`src/rtl/mlsd_pkg.sv`:
```
// Shared helpers for the MLSD sequence estimator: symbol mapping,
// signed saturation and cursor geometry.
package mlsd_pkg;

  // Map an nbit symbol code to its signed PAM level: 2*b - (2**nbit - 1).
  function automatic int sym_map(input int b, input int bits_per_sym);
    return 2 * b - ((1 << bits_per_sym) - 1);
  endfunction

  // Clamp a signed value into the range of a signed field of the given width.
  function automatic longint sat_signed(input longint value, input int width);
    longint hi;
    longint lo;
    hi = (longint'(1) <<< (width - 1)) - 1;
    lo = -(longint'(1) <<< (width - 1));
    if (value > hi) return hi;
    if (value < lo) return lo;
    return value;
  endfunction

  // Flat symbol index of lane 0 inside the buffer word holding the cursor.
  function automatic int cursor_pos_offset(input int center_buffer, input int num_channels);
    return center_buffer * num_channels;
  endfunction

endpackage

```
`src/rtl/mlsd_tap_bank.sv`:
```
// Double-buffered channel taps: writes go to the shadow bank and a commit
// copies the whole shadow bank into the active bank on a single edge.
module mlsd_tap_bank #(
  parameter int estDepth    = 3,
  parameter int tapBitwidth = 8,
  parameter int addrWidth   = 2
) (
  input  logic                            clk,
  input  logic                            rstb,
  input  logic                            wr_en,
  input  logic [addrWidth-1:0]            wr_addr,
  input  logic [tapBitwidth-1:0]          wr_data,
  input  logic                            tap_upd,
  output logic [estDepth*tapBitwidth-1:0] active_taps
);

  logic [estDepth-1:0][tapBitwidth-1:0] shadow_q, shadow_d;
  logic [estDepth-1:0][tapBitwidth-1:0] active_q, active_d;

  // Commit reads the shadow bank before this cycle's write lands in it,
  // so a write coincident with a commit only affects the shadow bank.
  always_comb begin
    shadow_d = shadow_q;
    active_d = active_q;
    if (tap_upd) active_d = shadow_q;
    if (wr_en && (int'(wr_addr) < estDepth)) shadow_d[wr_addr] = wr_data;
  end

  // Bank registers, cleared by reset.
  always_ff @(posedge clk) begin
    if (!rstb) begin
      shadow_q <= '0;
      active_q <= '0;
    end else begin
      shadow_q <= shadow_d;
      active_q <= active_d;
    end
  end

  assign active_taps = active_q;

endmodule

```
`src/rtl/mlsd_seq_estimator.sv`:
```
// Generates, for every lane and every candidate cursor symbol, the expected
// code sequence seen by the MLSD comparator. Two register stages: products,
// then saturated sums.
//
// Valid protocol: in_valid marks flat_bits as meaningful for one cycle; there
// is no ready/backpressure, every accepted input produces exactly one
// out_valid cycle two edges later, and est_seq holds between outputs.
//
// est_seq layout: element (c, gi, k) sits at bit offset
// ((c*numChannels + gi)*seqLength + k)*codeBitwidth.
module mlsd_seq_estimator import mlsd_pkg::*; #(
  parameter int seqLength    = 4,
  parameter int codeBitwidth = 10,
  parameter int tapBitwidth  = 8,
  parameter int estDepth     = 3,
  parameter int numChannels  = 16,
  parameter int bufferDepth  = 3,
  parameter int centerBuffer = 1,
  parameter int nbit         = 1,
  parameter int cbit         = 1,
  parameter int outShift     = 0
) (
  input  logic                                                   clk,
  input  logic                                                   rstb,
  input  logic                                                   in_valid,
  input  logic [numChannels*bufferDepth*nbit-1:0]                flat_bits,
  input  logic                                                   wr_en,
  input  logic [$clog2(estDepth)-1:0]                            wr_addr,
  input  logic signed [tapBitwidth-1:0]                          wr_data,
  input  logic                                                   tap_upd,
  output logic                                                   out_valid,
  output logic [(2**nbit)*numChannels*seqLength*codeBitwidth-1:0] est_seq
);

  localparam int NUM_CAND    = 2 ** nbit;
  localparam int ADDR_W      = $clog2(estDepth);
  localparam int PROD_W      = tapBitwidth + nbit + 1;
  localparam int SUM_W       = PROD_W + $clog2(estDepth);
  localparam int NUM_EST     = NUM_CAND * numChannels * seqLength;
  localparam int NUM_PROD    = NUM_EST * estDepth;
  localparam int CURSOR_BASE = cursor_pos_offset(centerBuffer, numChannels);
  localparam int MIN_IDX     = CURSOR_BASE + cbit - (estDepth - 1);

  // Past-bit lookups must stay inside the decided-bit buffer.
  if (MIN_IDX < 0) begin : g_bad_geometry
    $error("mlsd_seq_estimator: cursor geometry reaches below flat_bits index 0");
  end

  logic [estDepth*tapBitwidth-1:0] active_taps;
  logic [NUM_PROD*PROD_W-1:0]      prod_d, prod_q;
  logic                            valid1_q;
  logic [NUM_EST*codeBitwidth-1:0] est_d, est_q;
  logic                            out_valid_q;

  // Words after the cursor word and lanes past the cursor never feed a term.
  logic unused_flat_bits;
  assign unused_flat_bits = ^flat_bits;

  mlsd_tap_bank #(
    .estDepth   (estDepth),
    .tapBitwidth(tapBitwidth),
    .addrWidth  (ADDR_W)
  ) u_tap_bank (
    .clk        (clk),
    .rstb       (rstb),
    .wr_en      (wr_en),
    .wr_addr    (wr_addr),
    .wr_data    (wr_data),
    .tap_upd    (tap_upd),
    .active_taps(active_taps)
  );

  // Stage 1 products: each tap meets the candidate symbol at the cursor,
  // a decided symbol before it, or nothing after it (future bits unknown).
  always_comb begin
    int p;
    int pos;
    int tap_v;
    int sym_v;
    p      = 0;
    pos    = 0;
    tap_v  = 0;
    sym_v  = 0;
    prod_d = '0;
    for (int c = 0; c < NUM_CAND; c++) begin
      for (int gi = 0; gi < numChannels; gi++) begin
        for (int k = 0; k < seqLength; k++) begin
          for (int j = 0; j < estDepth; j++) begin
            p     = ((c * numChannels + gi) * seqLength + k) * estDepth + j;
            pos   = cbit + k - j;
            tap_v = int'($signed(active_taps[j*tapBitwidth +: tapBitwidth]));
            if (pos > 0) begin
              sym_v = 0;
            end else if (pos == 0) begin
              sym_v = sym_map(c, nbit);
            end else begin
              sym_v = sym_map(int'(flat_bits[(CURSOR_BASE + gi + pos)*nbit +: nbit]), nbit);
            end
            prod_d[p*PROD_W +: PROD_W] = PROD_W'(tap_v * sym_v);
          end
        end
      end
    end
  end

  // Stage 1 register: taps are captured together with the data, so one
  // estimate never mixes two banks.
  always_ff @(posedge clk) begin
    if (!rstb) begin
      valid1_q <= 1'b0;
      prod_q   <= '0;
    end else begin
      valid1_q <= in_valid;
      if (in_valid) prod_q <= prod_d;
    end
  end

  // Stage 2 sums: full-precision add, arithmetic shift, then saturation.
  always_comb begin
    logic signed [SUM_W-1:0] acc;
    longint                  shifted;
    int                      e;
    acc     = '0;
    shifted = 0;
    e       = 0;
    est_d   = est_q;
    if (valid1_q) begin
      for (int c = 0; c < NUM_CAND; c++) begin
        for (int gi = 0; gi < numChannels; gi++) begin
          for (int k = 0; k < seqLength; k++) begin
            e   = (c * numChannels + gi) * seqLength + k;
            acc = '0;
            for (int j = 0; j < estDepth; j++) begin
              acc = acc + SUM_W'($signed(prod_q[(e*estDepth + j)*PROD_W +: PROD_W]));
            end
            shifted = longint'(acc) >>> outShift;
            est_d[e*codeBitwidth +: codeBitwidth] =
              codeBitwidth'(sat_signed(shifted, codeBitwidth));
          end
        end
      end
    end
  end

  // Stage 2 register: outputs hold when no new estimate arrives.
  always_ff @(posedge clk) begin
    if (!rstb) begin
      out_valid_q <= 1'b0;
      est_q       <= '0;
    end else begin
      out_valid_q <= valid1_q;
      est_q       <= est_d;
    end
  end

  assign out_valid = out_valid_q;
  assign est_seq   = est_q;

endmodule

```
`config.mk`:
```
export PLATFORM = ihp-sg13g2
export DESIGN_NAME = mlsd_seq_estimator
export DESIGN_NICKNAME = d
export VERILOG_FILES = /design/src/rtl/mlsd_pkg.sv /design/src/rtl/mlsd_tap_bank.sv /design/src/rtl/mlsd_seq_estimator.sv
export SDC_FILE = /design/constraint.sdc
export NUM_CORES = 2
export LEC_CHECK = 0
export BUFFER_PORTS_ARGS = -buffer_cell sg13g2_buf_2
export CORE_ASPECT_RATIO = 0.6
export CORE_MARGIN = 30
export CORE_UTILIZATION = 30
export DETAILED_ROUTE_END_ITERATION = 7
export SLEW_MARGIN = 20
export SYNTH_ARGS = -nofsm -noshare
export SYNTH_HDL_FRONTEND = slang
export SYNTH_SLANG_ARGS = --single-unit
```
`constraint.sdc`:
```
create_clock -name clk -period 3.8 [get_ports clk]
set_clock_uncertainty 0.15 [all_clocks]
set_input_delay 0.76 -clock clk [delete_from_list [all_inputs] [get_ports clk]]
set_output_delay 0.76 -clock clk [all_outputs]
set_load 0.02 [all_outputs]
```
Word level (Yosys, flattened, before mapping)
Index checks and enable logic that the tools add are counted.

word-level totals
  register bits after elaboration = 1640
  word-level logic and storage cells = 787
  bits of input ports = 63
  output and inout bits = 1281

operators by class
  reductions and logical operators = 2
  muxes and demuxes = 579
  add/subtract/negate cells = 50
  multiply operators = 16
  order comparisons = 131

operators by type and width
  cell                                                             count
  2-to-1 mux 10 bit                                                192
  2-to-1 mux 9 bit                                                 64
  adder 10 x 10 -> 11 bit                                          32
  greater-than comparator 11 x 10 -> 1 bit, second input constant  32
  less-than comparator 11 x 10 -> 1 bit, second input constant     32
  2-to-1 mux 1 bit                                                 320
  greater-than comparator 10 bit, second input constant            31
  less-than comparator 10 bit, second input constant               31
  multiplier 8 x 3 -> 10 bit                                       16
  subtractor 2 x 1 -> 3 bit, second input constant                 16
  bitwise mux 24 bit                                               1
  negator 8 -> 10 bit                                              2
  demux 8 bit (select 2 bit)                                       1
  greater-than comparator 8 x 10 -> 1 bit, second input constant   1
  less-than comparator 8 x 10 -> 1 bit, second input constant      1
  2-to-1 mux 8 bit                                                 1
  less-than comparator 2 x 3 -> 1 bit, second input constant       1
  >= comparator 2 x 1 -> 1 bit, second input constant              1
  logical AND 1 bit                                                2
  less-than comparator 2 bit, second input constant                1

Longest topological paths before layout
  word-level depth = 8
  mapped depth = 15
  mapped depth without buffers = 8

Modules after synthesis
A second synthesis with hierarchy kept.

second synthesis, totals
  cells, all modules = 5527
  area, all modules = 72309.9 µm²

by module, submodules not included
  module              cells each  area an instance (µm²)  instances  sequential area each (µm²)
  mlsd_seq_estimator  5347        68249.3                 1          24396.4
  mlsd_tap_bank       180         4060.6                  1          2351.5

Least setup slack after synthesis
No wires, ideal clock.

  path type = in2reg
  start point = input rstb
  end point = register est_q[249], in the netlist est_seq[249]
  stages on the path = 8
  data required time = 3.522 ns
  arrival time = 1.611 ns
  path buffers = 4
  slack = 1.911 ns
  library setup time = 0.128 ns
  cells stage by stage = buf_1 > nand2_1 > buf_2 > inv_1 > buf_1 > buf_1 > o21ai_1 > o21ai_1

RTL lines
  item                  line                       source
  from (decl)           mlsd_seq_estimator.sv:24   input logic rstb,
  to (signal assigned)  mlsd_seq_estimator.sv:152  est_q <= est_d;
  to (decl)             mlsd_seq_estimator.sv:52   logic [NUM_EST*codeBitwidth-1:0] est_d, est_q;

Worst setup path in the final report
  start point = register u_tap_bank.active_q, in the netlist u_tap_bank.active_taps[17]
  end point = register prod_q[1857]

between the ends
  word-level cells in the longest chain between the ends = 1

RTL lines
  item                                       line                       source
  from (decl)                                mlsd_tap_bank.sv:18        logic [estDepth-1:0][tapBitwidth-1:0] active_q, active_d;
  from (signal assigned)                     mlsd_tap_bank.sv:36        active_q <= active_d;
  negator 8 -> 10 bit (implied by the code)  mlsd_seq_estimator.sv:99   prod_d[p*PROD_W +: PROD_W] = PROD_W'(tap_v * sym_v);
  to (signal assigned)                       mlsd_seq_estimator.sv:114  if (in_valid) prod_q <= prod_d;
  to (decl)                                  mlsd_seq_estimator.sv:50   logic [NUM_PROD*PROD_W-1:0] prod_d, prod_q;

No other way between the ends.
A chain may end at the register's enable or synchronous reset.

==> qor.log <==
INFO  worst_setup_path crit_fanout=8
INFO  timing         rsz0062_at_grt=no
INFO  worst_setup_path critPathLaunch=u_tap_bank.active_taps[17]
INFO  timing         timing_worst_slew_pin_value=0.594ns
INFO  route          post_drt_wl_per_cell=36.4um
INFO  power          power.share.switching=0.210
INFO  global_routing grtUsageTotal=0.0963
INFO  clock_network  numCtsBuffers=84
INFO  yosys          muxShareOfSynthArea=0.00793
INFO  yosys          synth_compound_gate_area_share=0.142
INFO  floorplanning  chipWidth=688um
INFO  power          pwr_density_cell=184nW/um^2
INFO  timing         finalSetupTns=0ns
INFO  place          portBuffers=671
INFO  timing         fmax=340MHz
INFO  worst_setup_path worstSetupPathDepth=10
INFO  worst_setup_path cp-endpoint=prod_q[1857]
INFO  worst_setup_path critical_path.n_buffers_inverters=2
INFO  route          drt_iter0_markers=2,247
INFO  worst_setup_path r2r_start=u_tap_bank.active_taps[17]
INFO  floorplanning  tapcell.inserted=0
INFO  worst_setup_path timing.critical_path.max_delay_family=simple AND/OR/NAND/NOR gates
INFO  floorplanning  die-height=437um
INFO  route          final_antenna_net_count=0
INFO  clock_network  clock_latency=0.35ns
INFO  yosys          synth_comb_area_leader=simple AND/OR/NAND/NOR gates
INFO  clock_network  post-cts-setup-buffer-count=0
INFO  clock_network  clk_root_buffer_cell=sg13g2_buf_16
INFO  timing         worst_slew_margin_rel=0.763
INFO  power          switchingPower=3160uW
INFO  yosys          synth_area_per_cell=12.9um^2
INFO  timing         min_period_over_period=0.774
INFO  global_routing globalRouteOverflowTotal=0
INFO  final_layout   flow.area_growth_from_synthesis=15.7%
INFO  yosys          ys_warn_count=1
INFO  place          place_congestion=0.618
INFO  clock_network  cts_tree=built
INFO  run_status     violated_checks=fanout limit
INFO  yosys          syn_area=70,900um^2
INFO  floorplanning  dieArea=300,000um^2
INFO  yosys          xor_and_xnor_area_share_after_synthesis=0.109
INFO  run_status     outcome=complete, but fails checks
INFO  place          place_worst_setup_slack=0.911ns
INFO  worst_setup_path timing.critical_path.from_type=register
INFO  timing         fanout_violations=1
INFO  final_layout   finalNetCount=6,502
INFO  worst_setup_path timing.critical_path.required=3.87ns
INFO  clock_network  post_cts_resized=0
INFO  yosys          synth_sequential_area_ratio=0.366
INFO  floorplanning  floorplan.rows=99
INFO  yosys          yosys.cell_types.count=38
INFO  route          detail_route.drc_violations=0
INFO  timing         worst_slack=0.860ns
INFO  power          combinationalPowerShare=0.100
INFO  yosys          synth_top_area_share=0.366
INFO  global_routing pin_count_of_the_biggest_net_entering_global_routing=17
INFO  clock_network  ctsHtreeMaxLevel=4
INFO  yosys          synth_top_area_cell=sg13g2_dfrbpq_1
INFO  worst_setup_path critical_path.slowest_cell=sg13g2_nor4_2
INFO  final_layout   antennaDiodeCount=0
INFO  yosys          yosys.area_share.simple=0.200
INFO  worst_setup_path crit_path_cell_trace=nor4_2, nor2b_2, nor2b_1, nor2b_1, or2_1, buf_1, buf_1, a21oi_1, a21oi_1, nor2_1
INFO  power          power.clock.fraction=0.376
INFO  final_layout   share_of_final_layout_standard_cells_stronger_than_drive_strength_1=0.122
INFO  clock_network  clk_pin_slew_worst_paths=0.03ns
INFO  worst_setup_path setup.worst_path.class=register to register
INFO  power          intPower=11,900uW
INFO  timing         timing_hold_violations_final=0
INFO  timing         setup_viol_count_final=0
INFO  min_path       worst_hold_check_path_type=register to register
INFO  place          place.detailed.hpwl=205,000um
INFO  power          cellLeakagePower=9.89uW
INFO  power          worst_case_vdd_ir_drop=9.66mV
INFO  clock_network  ctsLongestPathBuffers=3
INFO  floorplanning  top_level_ports=1,344
INFO  clock_network  cts.hold.buffers_added=0
INFO  route          wire_length_reported_by_the_detailed_router=235,000um
INFO  worst_setup_path largest_stage_delay_on_the_critical_path=0.47ns
INFO  global_routing antenna_found_initial=5
INFO  worst_setup_path crit-reg2reg-capture=prod_q[1857]
INFO  route          vias_per_instance=5.37
INFO  yosys          cell_count_after_synthesis=5,489
INFO  route          drt-pass1-iter-count=5
INFO  worst_setup_path worstRegToRegCells=10
INFO  clock_network  clock_sinks=530
INFO  worst_setup_path rrSetupSlack=0.86ns
INFO  global_routing grt_pass1_vias=34,641
INFO  yosys          synthTopCellsByArea=sg13g2_dfrbpq_1 (37%), sg13g2_buf_1 (14%), sg13g2_xnor2_1 (8.9%)
INFO  route          via_count=34,673
INFO  floorplanning  initial_utilization=0.302
INFO  worst_setup_path critical_path_arrival=3.01ns
INFO  final_layout   utilization=0.349
INFO  yosys          yosys_register_bits=530
INFO  power          power.sequential.fraction=0.524
INFO  timing         final-max-slew-violation-count=0
INFO  floorplanning  core_area=235,000um^2
INFO  yosys          ys_dominant_reg_cell=sg13g2_dfrbpq_1
INFO  global_routing wire_length_of_the_first_global_routing_pass=317,000um
INFO  worst_setup_path timing.critical_path.to_type=register
INFO  job            maxCapViolations=0
INFO  timing         period_minus_slack=2.94ns
cells by family (layout without fill, tap and decap cells):
group / Yosys count / after routing
AO/OA/AOI/OAI: 1042 / 1042
flip-flops: 530 / 530
other: 2 / 1170
buffers and inverters: 1611 / 1405
multiplexers: 31 / 31
AND/OR/NAND/NOR: 1740 / 1740
XOR/XNOR: 533 / 533
layout by cell type (no fill, tap or decap):
master | netlist | final
sg13g2_nand2_1 | 683 | 683
sg13g2_buf_2 | 74 | 678
sg13g2_tielo | 1 | 640
sg13g2_buf_1 | 1403 | 543
sg13g2_dfrbpq_1 | 530 | 530
sg13g2_tiehi | 1 | 530
sg13g2_nor2_1 | 498 | 498
sg13g2_a21oi_1 | 453 | 453
sg13g2_xnor2_1 | 434 | 434
sg13g2_o21ai_1 | 430 | 430
sg13g2_xor2_1 | 99 | 99
sg13g2_buf_16 | 5 | 98
sg13g2_nor2b_1 | 95 | 95
sg13g2_nand3_1 | 89 | 89
sg13g2_inv_1 | 84 | 84
sg13g2_a221oi_1 | 69 | 69
sg13g2_and2_1 | 60 | 60
sg13g2_nor3_1 | 59 | 59
sg13g2_or2_1 | 56 | 56
sg13g2_a21o_1 | 46 | 46
sg13g2_a22oi_1 | 41 | 41
sg13g2_nand2b_1 | 40 | 40
sg13g2_or3_1 | 33 | 33
sg13g2_mux2_1 | 31 | 31
sg13g2_nor4_1 | 29 | 29
sg13g2_nand4_1 | 27 | 27
sg13g2_or4_1 | 21 | 21
sg13g2_nand3b_1 | 20 | 20
sg13g2_and3_1 | 15 | 15
sg13g2_and4_1 | 9 | 9
sg13g2_a21oi_2 | 3 | 3
sg13g2_nor3_2 | 3 | 3
sg13g2_inv_2 | 2 | 2
sg13g2_nor4_2 | 1 | 1
sg13g2_nor2b_2 | 1 | 1
sg13g2_and3_2 | 1 | 1
worst register-to-register path, stage by stage (launching register included):
cell and delay (ns):
sg13g2_dfrbpq_1 0.35, sg13g2_nor4_2 0.47, sg13g2_nor2b_2 0.33, sg13g2_nor2b_1 0.33, sg13g2_nor2b_1 0.25, sg13g2_or2_1 0.16
sg13g2_buf_1 0.25, sg13g2_buf_1 0.27, sg13g2_a21oi_1 0.12, sg13g2_a21oi_1 0.09, sg13g2_nor2_1 0.04
per-stage QoR:
stage                     instances  power [uW]  instance area (um^2)  hold slack, ns
after floorplan                6657        9100                 79400           0.123
after global placement         6353        9360                 77600           0.123
after detailed placement       6353        9390                 77600           0.128
after CTS                      6451       15000                 82000           0.135
after global routing           6451       15500                 82000           0.146
final                          6451       15100                 82000           0.131
power by group through the flow:
stage,Sequential (uW),Combinational [uW],Clock [uW]
after floorplan,7910,1190,0
after global placement,7950,1420,0
after detailed placement,7950,1440,0
after CTS,7890,1440,5690
after global routing,7910,1660,5910
final,7890,1510,5670
area by class of cell:
| type | instances | area [um^2] |
|---|---|---|
| inverters | 86 | 472 |
| tie cells | 1170 | 8490 |
| repair buffers | 1221 | 10100 |
| fillers | 15373 | 153000 |
| multi-input cells | 3346 | 32600 |
| flip-flops and latches | 530 | 26000 |
| clock buffers | 98 | 4450 |
registers in the layout, summed over array words and instances (netlist names):
signal / flops
est_seq: 336
out_valid: 1
prod_q: 160
u_tap_bank.active_taps: 16
u_tap_bank.shadow_q: 16
valid1_q: 1
worst min path at each step:
stage,cells after the start,to,from,slack [ns]
floorplan,2,u_tap_bank.active_taps[23],u_tap_bank.shadow_q[23],0.12
global placement,2,est_seq[807],est_seq[807],0.12
detailed placement,2,est_seq[486],est_seq[486],0.13
CTS,2,est_seq[1046],est_seq[1046],0.14
global route,2,est_seq[1167],est_seq[1167],0.15
finish,2,est_seq[1169],est_seq[1169],0.13
synth_stat cells, types with 56 or more instances:
cell,n
sg13g2_nand2_1,683
sg13g2_nor2b_1,95
sg13g2_inv_1,84
sg13g2_a221oi_1,69
sg13g2_buf_1,1403
sg13g2_nor3_1,59
sg13g2_a21oi_1,453
sg13g2_xnor2_1,434
sg13g2_or2_1,56
sg13g2_nand3_1,89
sg13g2_and2_1,60
sg13g2_o21ai_1,430
sg13g2_nor2_1,498
sg13g2_buf_2,74
sg13g2_dfrbpq_1,530
sg13g2_xor2_1,99
metal layers:
metal	vias to the layer above	global-route usage	wire length, um
Metal5	-	0	332
Metal4	31	0.00163	5980
Metal3	1026	0.166	109000
Metal2	15690	0.223	120000
Metal1	17926	-	-
Power figures use the tool's default switching activity.
